### src/rtl/fetch_unit.sv
// Decoupled instruction-fetch front end: registered PC, credit-limited memory
// requests, in-order prefetch buffer, and redirect with flush of stale responses.
module fetch_unit #(
  parameter int unsigned     XLEN      = 32,
  parameter int unsigned     ADDRWIDTH = 32,
  parameter int unsigned     DEPTH     = 4,
  parameter logic [XLEN-1:0] RESET_PC  = '0
) (
  input  logic                         clk,
  input  logic                         cpu_rstn,
  output logic                         req_valid,
  input  logic                         req_ready,
  output logic [ADDRWIDTH-1:0]         req_addr,
  input  logic                         rsp_valid,
  input  logic [XLEN-1:0]              rsp_data,
  input  logic                         redirect_valid,
  input  logic [XLEN-1:0]              redirect_pc,
  output logic                         instr_valid,
  input  logic                         instr_ready,
  output logic [XLEN-1:0]              instr_data,
  output logic [XLEN-1:0]              instr_pc,
  output logic                         instr_misaligned,
  output logic [$clog2(DEPTH+1)-1:0]   occupancy
);
  localparam int unsigned PW = $clog2(DEPTH);
  localparam int unsigned CW = $clog2(DEPTH+1);
  localparam logic [CW:0] DEPTH_C = (CW+1)'(DEPTH);

  typedef enum logic {FETCH, FAULT} state_t;
  state_t state, state_next;

  logic [XLEN-1:0] fetch_pc;
  logic [CW-1:0]   inflight, drop, count;
  logic [PW-1:0]   tag_wr, tag_rd, buf_wr, buf_rd;
  logic [XLEN-1:0] tag_q  [DEPTH];
  logic [XLEN-1:0] data_q [DEPTH];
  logic [XLEN-1:0] pc_q   [DEPTH];
  logic [DEPTH-1:0] mis_q;
  logic [CW:0]     credit_used;
  logic            req_fire, push, pop, bad_redirect;

  assign credit_used  = {1'b0, count} + {1'b0, inflight};
  assign req_fire     = req_valid && req_ready;
  assign bad_redirect = redirect_valid && (redirect_pc[1:0] != 2'b00);
  assign push         = !redirect_valid && rsp_valid && (drop == '0);
  assign pop          = !redirect_valid && instr_valid && instr_ready;

  assign req_addr         = fetch_pc[ADDRWIDTH-1:0];
  assign occupancy        = count;
  assign instr_valid      = (count != '0);
  assign instr_data       = instr_valid ? data_q[buf_rd] : '0;
  assign instr_pc         = instr_valid ? pc_q[buf_rd]   : '0;
  assign instr_misaligned = instr_valid && mis_q[buf_rd];

  // Requests are gated by reset so none is offered while cpu_rstn is held low.
  always_comb begin
    state_next = state;
    req_valid  = 1'b0;
    if (redirect_valid) begin
      state_next = bad_redirect ? FAULT : FETCH;
    end else if (state == FETCH && cpu_rstn && credit_used < DEPTH_C) begin
      req_valid = 1'b1;
    end
  end

  always_ff @(posedge clk) begin
    if (!cpu_rstn) begin
      state    <= FETCH;
      fetch_pc <= RESET_PC;
      inflight <= '0;
      drop     <= '0;
      count    <= '0;
      tag_wr   <= '0;
      tag_rd   <= '0;
      buf_wr   <= '0;
      buf_rd   <= '0;
    end else begin
      state    <= state_next;
      inflight <= inflight + CW'(req_fire) - CW'(rsp_valid);
      if (req_fire)  tag_wr <= tag_wr + PW'(1);
      if (rsp_valid) tag_rd <= tag_rd + PW'(1);
      if (redirect_valid) begin
        // Everything still outstanding, minus a response landing now, is stale.
        fetch_pc <= redirect_pc;
        drop     <= inflight - CW'(rsp_valid);
        buf_rd   <= '0;
        buf_wr   <= bad_redirect ? PW'(1) : '0;
        count    <= bad_redirect ? CW'(1) : '0;
      end else begin
        if (req_fire) fetch_pc <= fetch_pc + XLEN'(4);
        if (rsp_valid && drop != '0) drop <= drop - CW'(1);
        if (push) buf_wr <= buf_wr + PW'(1);
        if (pop)  buf_rd <= buf_rd + PW'(1);
        count <= count + CW'(push) - CW'(pop);
      end
    end
  end

  always_ff @(posedge clk) begin
    if (req_fire) tag_q[tag_wr] <= fetch_pc;
    if (bad_redirect) begin
      data_q[0] <= '0;
      pc_q[0]   <= redirect_pc;
      mis_q[0]  <= 1'b1;
    end else if (push) begin
      data_q[buf_wr] <= rsp_data;
      pc_q[buf_wr]   <= tag_q[tag_rd];
      mis_q[buf_wr]  <= 1'b0;
    end
  end
endmodule

### config.mk
export PLATFORM = ihp-sg13g2
export DESIGN_NAME = fetch_unit
export DESIGN_NICKNAME = d
export VERILOG_FILES = /design/src/rtl/fetch_unit.sv
export SDC_FILE = /design/constraint.sdc
export NUM_CORES = 1
export LEC_CHECK = 0
export ABC_AREA = 1
export BUFFER_PORTS_ARGS = -buffer_cell sg13g2_buf_2
export CORE_UTILIZATION = 50
export DETAILED_ROUTE_END_ITERATION = 6
export GPL_TIMING_DRIVEN = 0
export PLACE_DENSITY = 0.77
export SETUP_SLACK_MARGIN = 0.3
export SLEW_MARGIN = 10
export SYNTH_ARGS = -nofsm -noshare
export SYNTH_HDL_FRONTEND = slang
export SYNTH_SLANG_ARGS = --single-unit
export TNS_END_PERCENT = 100
### constraint.sdc
create_clock -name clk -period 2.3 [get_ports clk]
set_input_delay 0.575 -clock clk [delete_from_list [all_inputs] [get_ports clk]]
set_output_delay 0.575 -clock clk [all_outputs]
set_load 0.02 [all_outputs]
# After elaboration in Yosys (flattened, before gate mapping)
# Memories as Yosys holds them, arrays and structs flattened. A register that Yosys moved wholly into a read port is not among the register bits.
# Cells that the tools add are included.
[totals]
reg_bits = 54
mem_bits_rw = 384
input_bits = 70
output_inout_bits = 102
wordCells = 94
mem_count = 3
[mem_list]
columns = ["name", "words", "width", "rd", "rd_ports_with_merged_regs", "write_ports", "line", "source"]
rows = [
  ["data_q", 4, 32, 1, 1, 1, "36", "logic [XLEN-1:0] data_q [DEPTH];"],
  ["pc_q", 4, 32, 1, 1, 1, "37", "logic [XLEN-1:0] pc_q [DEPTH];"],
  ["tag_q", 4, 32, 1, 1, 1, "35", "logic [XLEN-1:0] tag_q [DEPTH];"],
]
[classes]
addsub = 12
order_cmp = 4
muxes = 36
bitwise = 5
n_reduce_logical = 23
[op_table]
columns = ["op", "n"]
rows = [
  ["$mux W32", 6],
  ["$reduce_or A32 Y1", 2],
  ["$add A32 B3 Y32 const B", 1],
  ["$mux W2", 10],
  ["$mux W1", 15],
  ["$logic_and A1 B1 Y1", 11],
  ["$mux W3", 3],
  ["$sub A3 B1 Y3", 3],
  ["$add A2 B1 Y2 const B", 4],
  ["$reduce_bool A2 Y1", 4],
  ["$add A3 B1 Y3", 2],
  ["$lt A2 B3 Y1 const B", 2],
  ["$reduce_bool A3 Y1", 2],
  ["$add A3 B3 Y4", 1],
  ["$and A4 B4 Y4", 1],
  ["$lt A4 B3 Y1 const B", 1],
  ["$not A4 Y4", 1],
  ["$logic_not A3 Y1", 1],
  ["$not A1 Y1", 3],
  ["$sub A3 B1 Y3 const B", 1],
  ["$bmux W1 S2", 1],
  ["$demux W1 S2", 1],
  ["$ge A2 B1 Y1 const B", 1],
  ["$reduce_and A2 Y1", 1],
  ["other kinds (2)", 2],
]

# Depth between registers and ports, before layout
# Gate-level depths: netlist of the first run.
[logic_depth]
ltp_word = 8
depth_mapped = 19
ltp_nobuf = 15

# Worst setup path before layout of the first run
# No wires, ideal clock.
[synth_timing]
path_kind = "register -> register"
from = "register fetch_pc[4] (netlist: req_addr[4])"
to = "register fetch_pc[31] (netlist: req_addr[31])"
setup_ns = 0.124
arrival_ns = 2.121
required_ns = 2.176
path_slack_ns = 0.055
stages_incl_launch_ff = 19
path_cell_list = "dfrbpq_1 buf_8 nand3_1 nor3_2 nand4_1 buf_4 nor3_2 nand4_1 nor3_2 nand4_1 buf_4 nor3_2 nand4_1 buf_4 nor3_2 nand3_1 nand2_2 nand3_1 a21oi_2"
[synth_via]
elab_chain_cells = 3
[synth_lines]
columns = ["item", "line", "source"]
rows = [
  ["start: declaration", "32", "logic [XLEN-1:0] fetch_pc;"],
  ["start signal: assignment", "84", "fetch_pc <= redirect_pc;"],
  ["start signal: assignment", "90", "if (req_fire) fetch_pc <= fetch_pc + XLEN'(4);"],
  ["$add A32 B3 Y32", "90", ""],
  ["$mux W32", "90", ""],
  ["$mux W32", "82", "if (redirect_valid) begin"],
]
# Every way passes these cells. The select of a mux whose other input is x is not followed.
# A chain may end at the register's enable or synchronous reset.

# Worst setup path after layout of the first run
[layout_timing]
from = "register fetch_pc[2] (netlist: req_addr[2])"
to = "register fetch_pc[6] (netlist: req_addr[6])"
# The elaborated chain is that of the path after synthesis.

==> results of run 1 <==
## per-stage QoR
stage          hold slack (ns)  setup TNS (ns)  area, µm²
6_report                 0.280           -7.58      51800
5_1_grt                  0.293          -10.20      51800
3_3_place_gp             0.269         -118.29      43700
2_1_floorplan            0.254               0      42100
3_5_place_dp             0.269         -222.99      44900
4_1_cts                  0.280         -0.0804      50000
## layout by cell type, fill, tap and decap left out, types with 47 or more instances in the layout
cell,instances
nand2b_1,132
inv_1,220
a21oi_1,315
buf_2,250
buf_1,302
a21oi_2,47
nand2_1,318
buf_16,86
dfrbpq_1,439
buf_8,72
nor2_1,153
o21ai_1,441
buf_4,66
tiehi,442
nand3_1,126
## worst min-delay path by stage
stage               startpoint       end  cells after the start
floorplan             mis_q[1]  mis_q[1]                      2
global placement      mis_q[2]  mis_q[2]                      2
detailed placement    mis_q[3]  mis_q[3]                      1
CTS                   mis_q[3]  mis_q[3]                      1
global route          mis_q[3]  mis_q[3]                      1
finish                mis_q[3]  mis_q[3]                      1
## synth_stat cells, types with 10 or more instances
library cell / instances
nand2b_1: 132
dfrbpq_1: 442
nand2_1: 330
buf_1: 232
inv_1: 232
nand3_1: 126
a22oi_1: 25
nor2_1: 164
o21ai_1: 441
nor3_1: 13
xnor2_1: 10
a21oi_1: 361
## routing by layer
layer   global-route usage, %  vias up  share of wire [%]  wire [µm]
Metal1                      -    10300                  -          -
Metal2                   33.6    10100                 49      51700
Metal3                   19.5     1263                 40      42200
Metal4                   1.16       28                 10      10900
Metal5                      0        -               0.14        148
## kinds of logic after synthesis
group,after synthesis,share of synthesized area [%]
compound gates,832,19.6
simple gates,790,16.3
buf+inv,475,7.94
flops,442,55.7
xor+xnor,14,0.522
other cells,1,0.0187
## final cells by class
type | count | area (µm²)
fill | 3536 | 25100
sequential | 442 | 21700
multi-input combinational | 1636 | 14500
timing repair buffer | 472 | 5520
tie | 442 | 3210
clock buffer | 66 | 2990
buffer | 238 | 2510
inverter | 237 | 1340
## registers in the layout (all words and copies together) (netlist names), 3 cells and up, named ones only
name,flops
data_q,128
pc_q,128
tag_q,128
req_addr,32
mis_q,4
drop,3
inflight,3
occupancy,3
## where the power goes
group | internal [W] | switching [W]
clock network | 0.00417 | 0.00229
registers | 0.0120 | 0.000408
logic | 0.00112 | 0.00147
## critical path: cells and delay by family (launching register included)
kind,cells,cell delay [ns]
buffers and inverters,27,1.94
AO/OA/AOI/OAI,3,0.34
AND/OR/NAND/NOR,2,0.28
flip-flops,1,0.19
## repair_timing
action	CTS	global route
setup buffers	95	32
pin swaps	31	77
setup endpoints to repair	487	401
resized for setup	310	215
cloned	0	0
==> metrics.cfg, run 1 <==
[status]
status = complete, but fails checks
violations = negative setup slack

[die]
die-area_mm2 = 0.0986
placementRows = 73
core_mm2 = 0.0768
initial_utilization_pct = 50.6
die_w_um = 314
tapcell.inserted = 0
io_pins = 172
die_h_um = 314

[sta]
period_needed_ns = 2.90
worst-slew-pin-transition_ns = 0.357
setup_viol = 21
fin_skew_ns = 0.00742
drv_fanout = 0
drv_slew = 0
layout_setup_ws_ns = -0.605
rsz0062_at_grt = yes
finalHoldViolCount = 0
slew_headroom_pct = 85.8
finalCritPeriodShare_pct = 126
fmax_mhz = 344

[setup_path]
cp-endpoint = req_addr[6]
cp_slowest_stage_delay_ns = 0.19
reg2reg_slack_ns = -0.60
critPathLaunch = req_addr[2]
worstRegToRegCells = 32
critical_path_class = register to register
worst_ep_arrival_time_ns = 3.06
r2r-end = req_addr[6]
startpoint_type = register
critical_path.slowest_cell = dfrbpq_2
crit_top_cell = buf_1
cp.required_ns = 2.45
timing.rr.start = req_addr[2]
path_max_fanout = 3
end_kind = register

[clocking]
cts.sinks = 442
clk_latency_ns = 0.29
path_clk_slew_ns = 0.03
cts-buffers-inserted = 65
cts_tree = built
h-tree-depth = 3
clockBufferDepth = 3
clockRootBuffer = buf_16
cts_hold_buf = 0

[power_and_ir_drop]
power_w = 0.0215
p_per_area_mw_per_mm2 = 415
peakVddDrop_mv = 20.4
p_leak_nw = 1960

[placement]
dpl.hpwl_mm = 76.5
port_buffers = 168
gp_congestion = 0.501
dpl_worst_slack_ns = -0.781
dp_cells = 3340

[logic_synthesis]
synth_seq_area_share_pct = 55.7
ys_types = 30
ys_ff_latch = 442
syn_area_per_cell_um2 = 15.2
yosys-top-cells-area = dfrbpq_1, o21ai_1, a21oi_1, nand2_1, buf_1
synth_top_area_share_pct = 55.7
yosysWarnings = 1
syn_area_mm2 = 0.0389
ys.flop_type = dfrbpq_1
synth_cells = 2554
synth_top_area_cell = dfrbpq_1

[layout]
layout.nets = 3604
fin_cells = 3533
drive_gt1_share_pct = 16.4
synthToLayoutAreaGrowth_pct = 33.0
diodes = 0
final_util_pct = 67.4

[global_routing]
grt_max_degree = 9
grtUsageTotal_pct = 13.2
antenna_found_initial = 0
grt_pass1_wl_mm = 151
grt_pass1_vias = 20700
grt.overflow.total = 0

[route]
routed_wl_mm = 105
avgViaCountPerCell = 6.14
drtPass1Iterations = 5
wire_per_inst_um = 29.7
drcViolationCount = 0
antenna_left = 0
drt_iter0_drc = 1837
via_count = 21700

[flow_run]
drv_cap = 0

[worst_hold_path]
worst_hold_path_type = register to register

Note: power is estimated with default switching activity, not from simulation.
==> inputs of run 2 (changes only) <==
--- a/config.mk
+++ b/config.mk
@@ -18,2 +18,2 @@
 export SYNTH_SLANG_ARGS = --single-unit
-export TNS_END_PERCENT = 100
+export TNS_END_PERCENT = 1
==> constraint.sdc (replaced) <==
create_clock -name clk -period 2.3 [get_ports clk]
set_input_delay 0.23 -clock clk [delete_from_list [all_inputs] [get_ports clk]]
set_output_delay 0.23 -clock clk [all_outputs]
set_load 0.02 [all_outputs]
==> run 2 against run 1 <==
Effect of this change: the flow still finishes with violations (negative setup slack); utilization shrank 3.4 points; hold slack lost 0.14 ns; register-to-register slack gained 0.28 ns; design area shrank 5.1%; critical endpoint is now req_addr[9]; highest routed layer unchanged.
==> metrics.cfg, run 2 (synthesized netlist as in run 1, its figures left out) <==
[status]
status = complete, but fails checks
violations = negative setup slack

[layout]
reg_top3 = data_q (128), pc_q (128), tag_q (128)
final_cell_mix = tiehi, o21ai_1, dfrbpq_1, a21oi_1, nand2_1
drive_gt1_share_pct = 12.6  ; -3.8 points
fin_area_mm2 = 0.0491  ; -5.1%
diodes = 0  ; unchanged
fin_cells = 3460  ; -2.1%
final_common_cell = tiehi
synthToLayoutAreaGrowth_pct = 26.2
layout.nets = 3531  ; -2.0%

[sta]
worst-slew-pin-transition_ns = 0.311  ; -0.0453 ns
fin_tns_setup_ns = -1.87  ; +5.71 ns
slew_headroom_pct = 87.6  ; +1.8 points
finalCritPeriodShare_pct = 114  ; -12 points
drv_slew = 0  ; unchanged
fin_skew_ns = 0.00883  ; +0.00142 ns
hold_ws_ns = 0.138  ; -0.143 ns
setup_viol = 11  ; -48%
layout_setup_ws_ns = -0.329  ; +0.275 ns
fmax_mhz = 380  ; +10%
period_needed_ns = 2.63  ; -0.275 ns
finalHoldViolCount = 0  ; unchanged
drv_fanout = 0  ; unchanged
rsz0062_at_grt = yes

[global_routing]
grt.overflow.total = 0  ; unchanged
grt_pass1_vias = 20500  ; -1.0%
antenna_found_initial = 0  ; unchanged
grt_pass1_wl_mm = 148  ; -2.0%
grtUsageTotal_pct = 12.9  ; -0.28 points
grt_max_degree = 9  ; unchanged

[flow_run]
drv_cap = 0  ; unchanged

[placement]
place_area_mm2 = 0.0449  ; about the same
port_buffers = 168  ; unchanged
dpl.hpwl_mm = 77.5  ; +1.2%
gp_congestion = 0.512  ; +2.2%
dp_cells = 3340  ; unchanged

[worst_hold_path]
holdPathEnd = data_q[1][6]
hold_depth = 3  ; +2
worst_hold_path_type = input pin to register
worstHoldStart = rsp_data[6]

[die]
die-area_mm2 = 0.0986  ; unchanged
io_pins = 172  ; unchanged
die_h_um = 314  ; unchanged
placementRows = 73  ; unchanged
initial_utilization_pct = 50.6  ; unchanged
tapcell.inserted = 0  ; unchanged
core_mm2 = 0.0768  ; unchanged
die_w_um = 314  ; unchanged

[clocking]
clk_latency_ns = 0.29  ; about the same
cts_tree = built
h-tree-depth = 3  ; unchanged
clockBufferDepth = 3  ; unchanged
path_clk_slew_ns = 0.02  ; about the same
cts-buffers-inserted = 65  ; unchanged
clockRootBuffer = buf_16
cts.sinks = 442  ; unchanged

[route]
antenna_left = 0  ; unchanged
routed_wl_mm = 100  ; -4.5%
drt_iter0_drc = 1551  ; -16%
avgViaCountPerCell = 6.06  ; -1.3%
wire_per_inst_um = 29.0  ; -2.5%
via_count = 21000  ; -3.3%
drtPass1Iterations = 5  ; unchanged
drcViolationCount = 0  ; unchanged

[power_and_ir_drop]
p_leak_nw = 2030  ; +3.6%
peakVddDrop_mv = 25.0  ; +22%
p_per_area_mw_per_mm2 = 432  ; +4.1%
power_w = 0.0212  ; -1.2%

[setup_path]
reg2reg_slack_ns = -0.33  ; +0.28 ns
timing.rr.start = req_addr[2]
crit_top_cell = buf_1
r2r-end = req_addr[9]
worst_ep_arrival_time_ns = 2.78  ; -0.28 ns
cp.required_ns = 2.45  ; about the same
startpoint_type = register
end_kind = register
critical_path.slowest_cell = dfrbpq_2
critical_path_class = register to register
path_max_fanout = 3  ; unchanged
worstRegToRegCells = 31  ; -3.1%
cp_slowest_stage_delay_ns = 0.19  ; about the same

[run 2: worst max-delay path, delay by kind of cell (launching register included)]
family                 cells  cell delay [ns]
AO/OA/AOI/OAI              2             0.18
buffers and inverters     25             1.68
flip-flops                 1             0.19
AND/OR/NAND/NOR            4             0.44
[run 2: routing by layer]
metal	global-route usage [%]	share of wire [%]	vias to the layer above	wire length (µm)
Metal1	-	-	10100	-
Metal2	33.0	50	9746	50100
Metal3	19.1	41	1097	41200
Metal4	1.09	8.8	20	8850
Metal5	0	0.13	-	129
[run 2: area by class of cell]
class	instances	area [µm²]
fill	3848	27700
inverter	237	1310
clock buffer	66	2990
timing repair buffer	399	3800
buffer	238	1880
sequential	442	21700
tie	442	3210
multi-input combinational	1636	14300
[run 2: metrics by stage]
| stage | utilization (%) | worst slack, ns |
|---|---|---|
| floorplan | - | 0.0733 |
| global placement | 56.8 | -0.216 |
| detailed placement | 58.5 | -0.451 |
| CTS | 63.0 | -0.0577 |
| global route | 63.9 | -0.461 |
| finish | 63.9 | -0.329 |
[run 2: worst max-delay path by stage]
stage,from,end,slack [ns],depth (start not counted)
after floorplan,req_addr[2],req_addr[31],0.07,18
after global placement,req_addr[2],req_addr[31],-0.22,18
after detailed placement,rsp_valid,pc_q[1][10],-0.45,16
after CTS,req_addr[4],req_addr[31],-0.06,18
after global routing,req_addr[2],req_addr[9],-0.46,31
final,req_addr[2],req_addr[9],-0.33,31
[run 2: timing repair]
| action | CTS | global route |
|---|---|---|
| hold buffers | 0 | 0 |
| endpoints found under the hold margin | 0 | 0 |
| resized for setup | 101 | 145 |
| pin swaps | 14 | 20 |
| setup endpoints to repair | 450 | 418 |
| setup buffers | 33 | 21 |
[run 2: power breakdown]
part / total [W] / switching [W] / internal, W
Sequential: 0.0124 / 0.000401 / 0.0120
Combinational: 0.00236 / 0.00139 / 0.000973
Clock: 0.00644 / 0.00227 / 0.00417
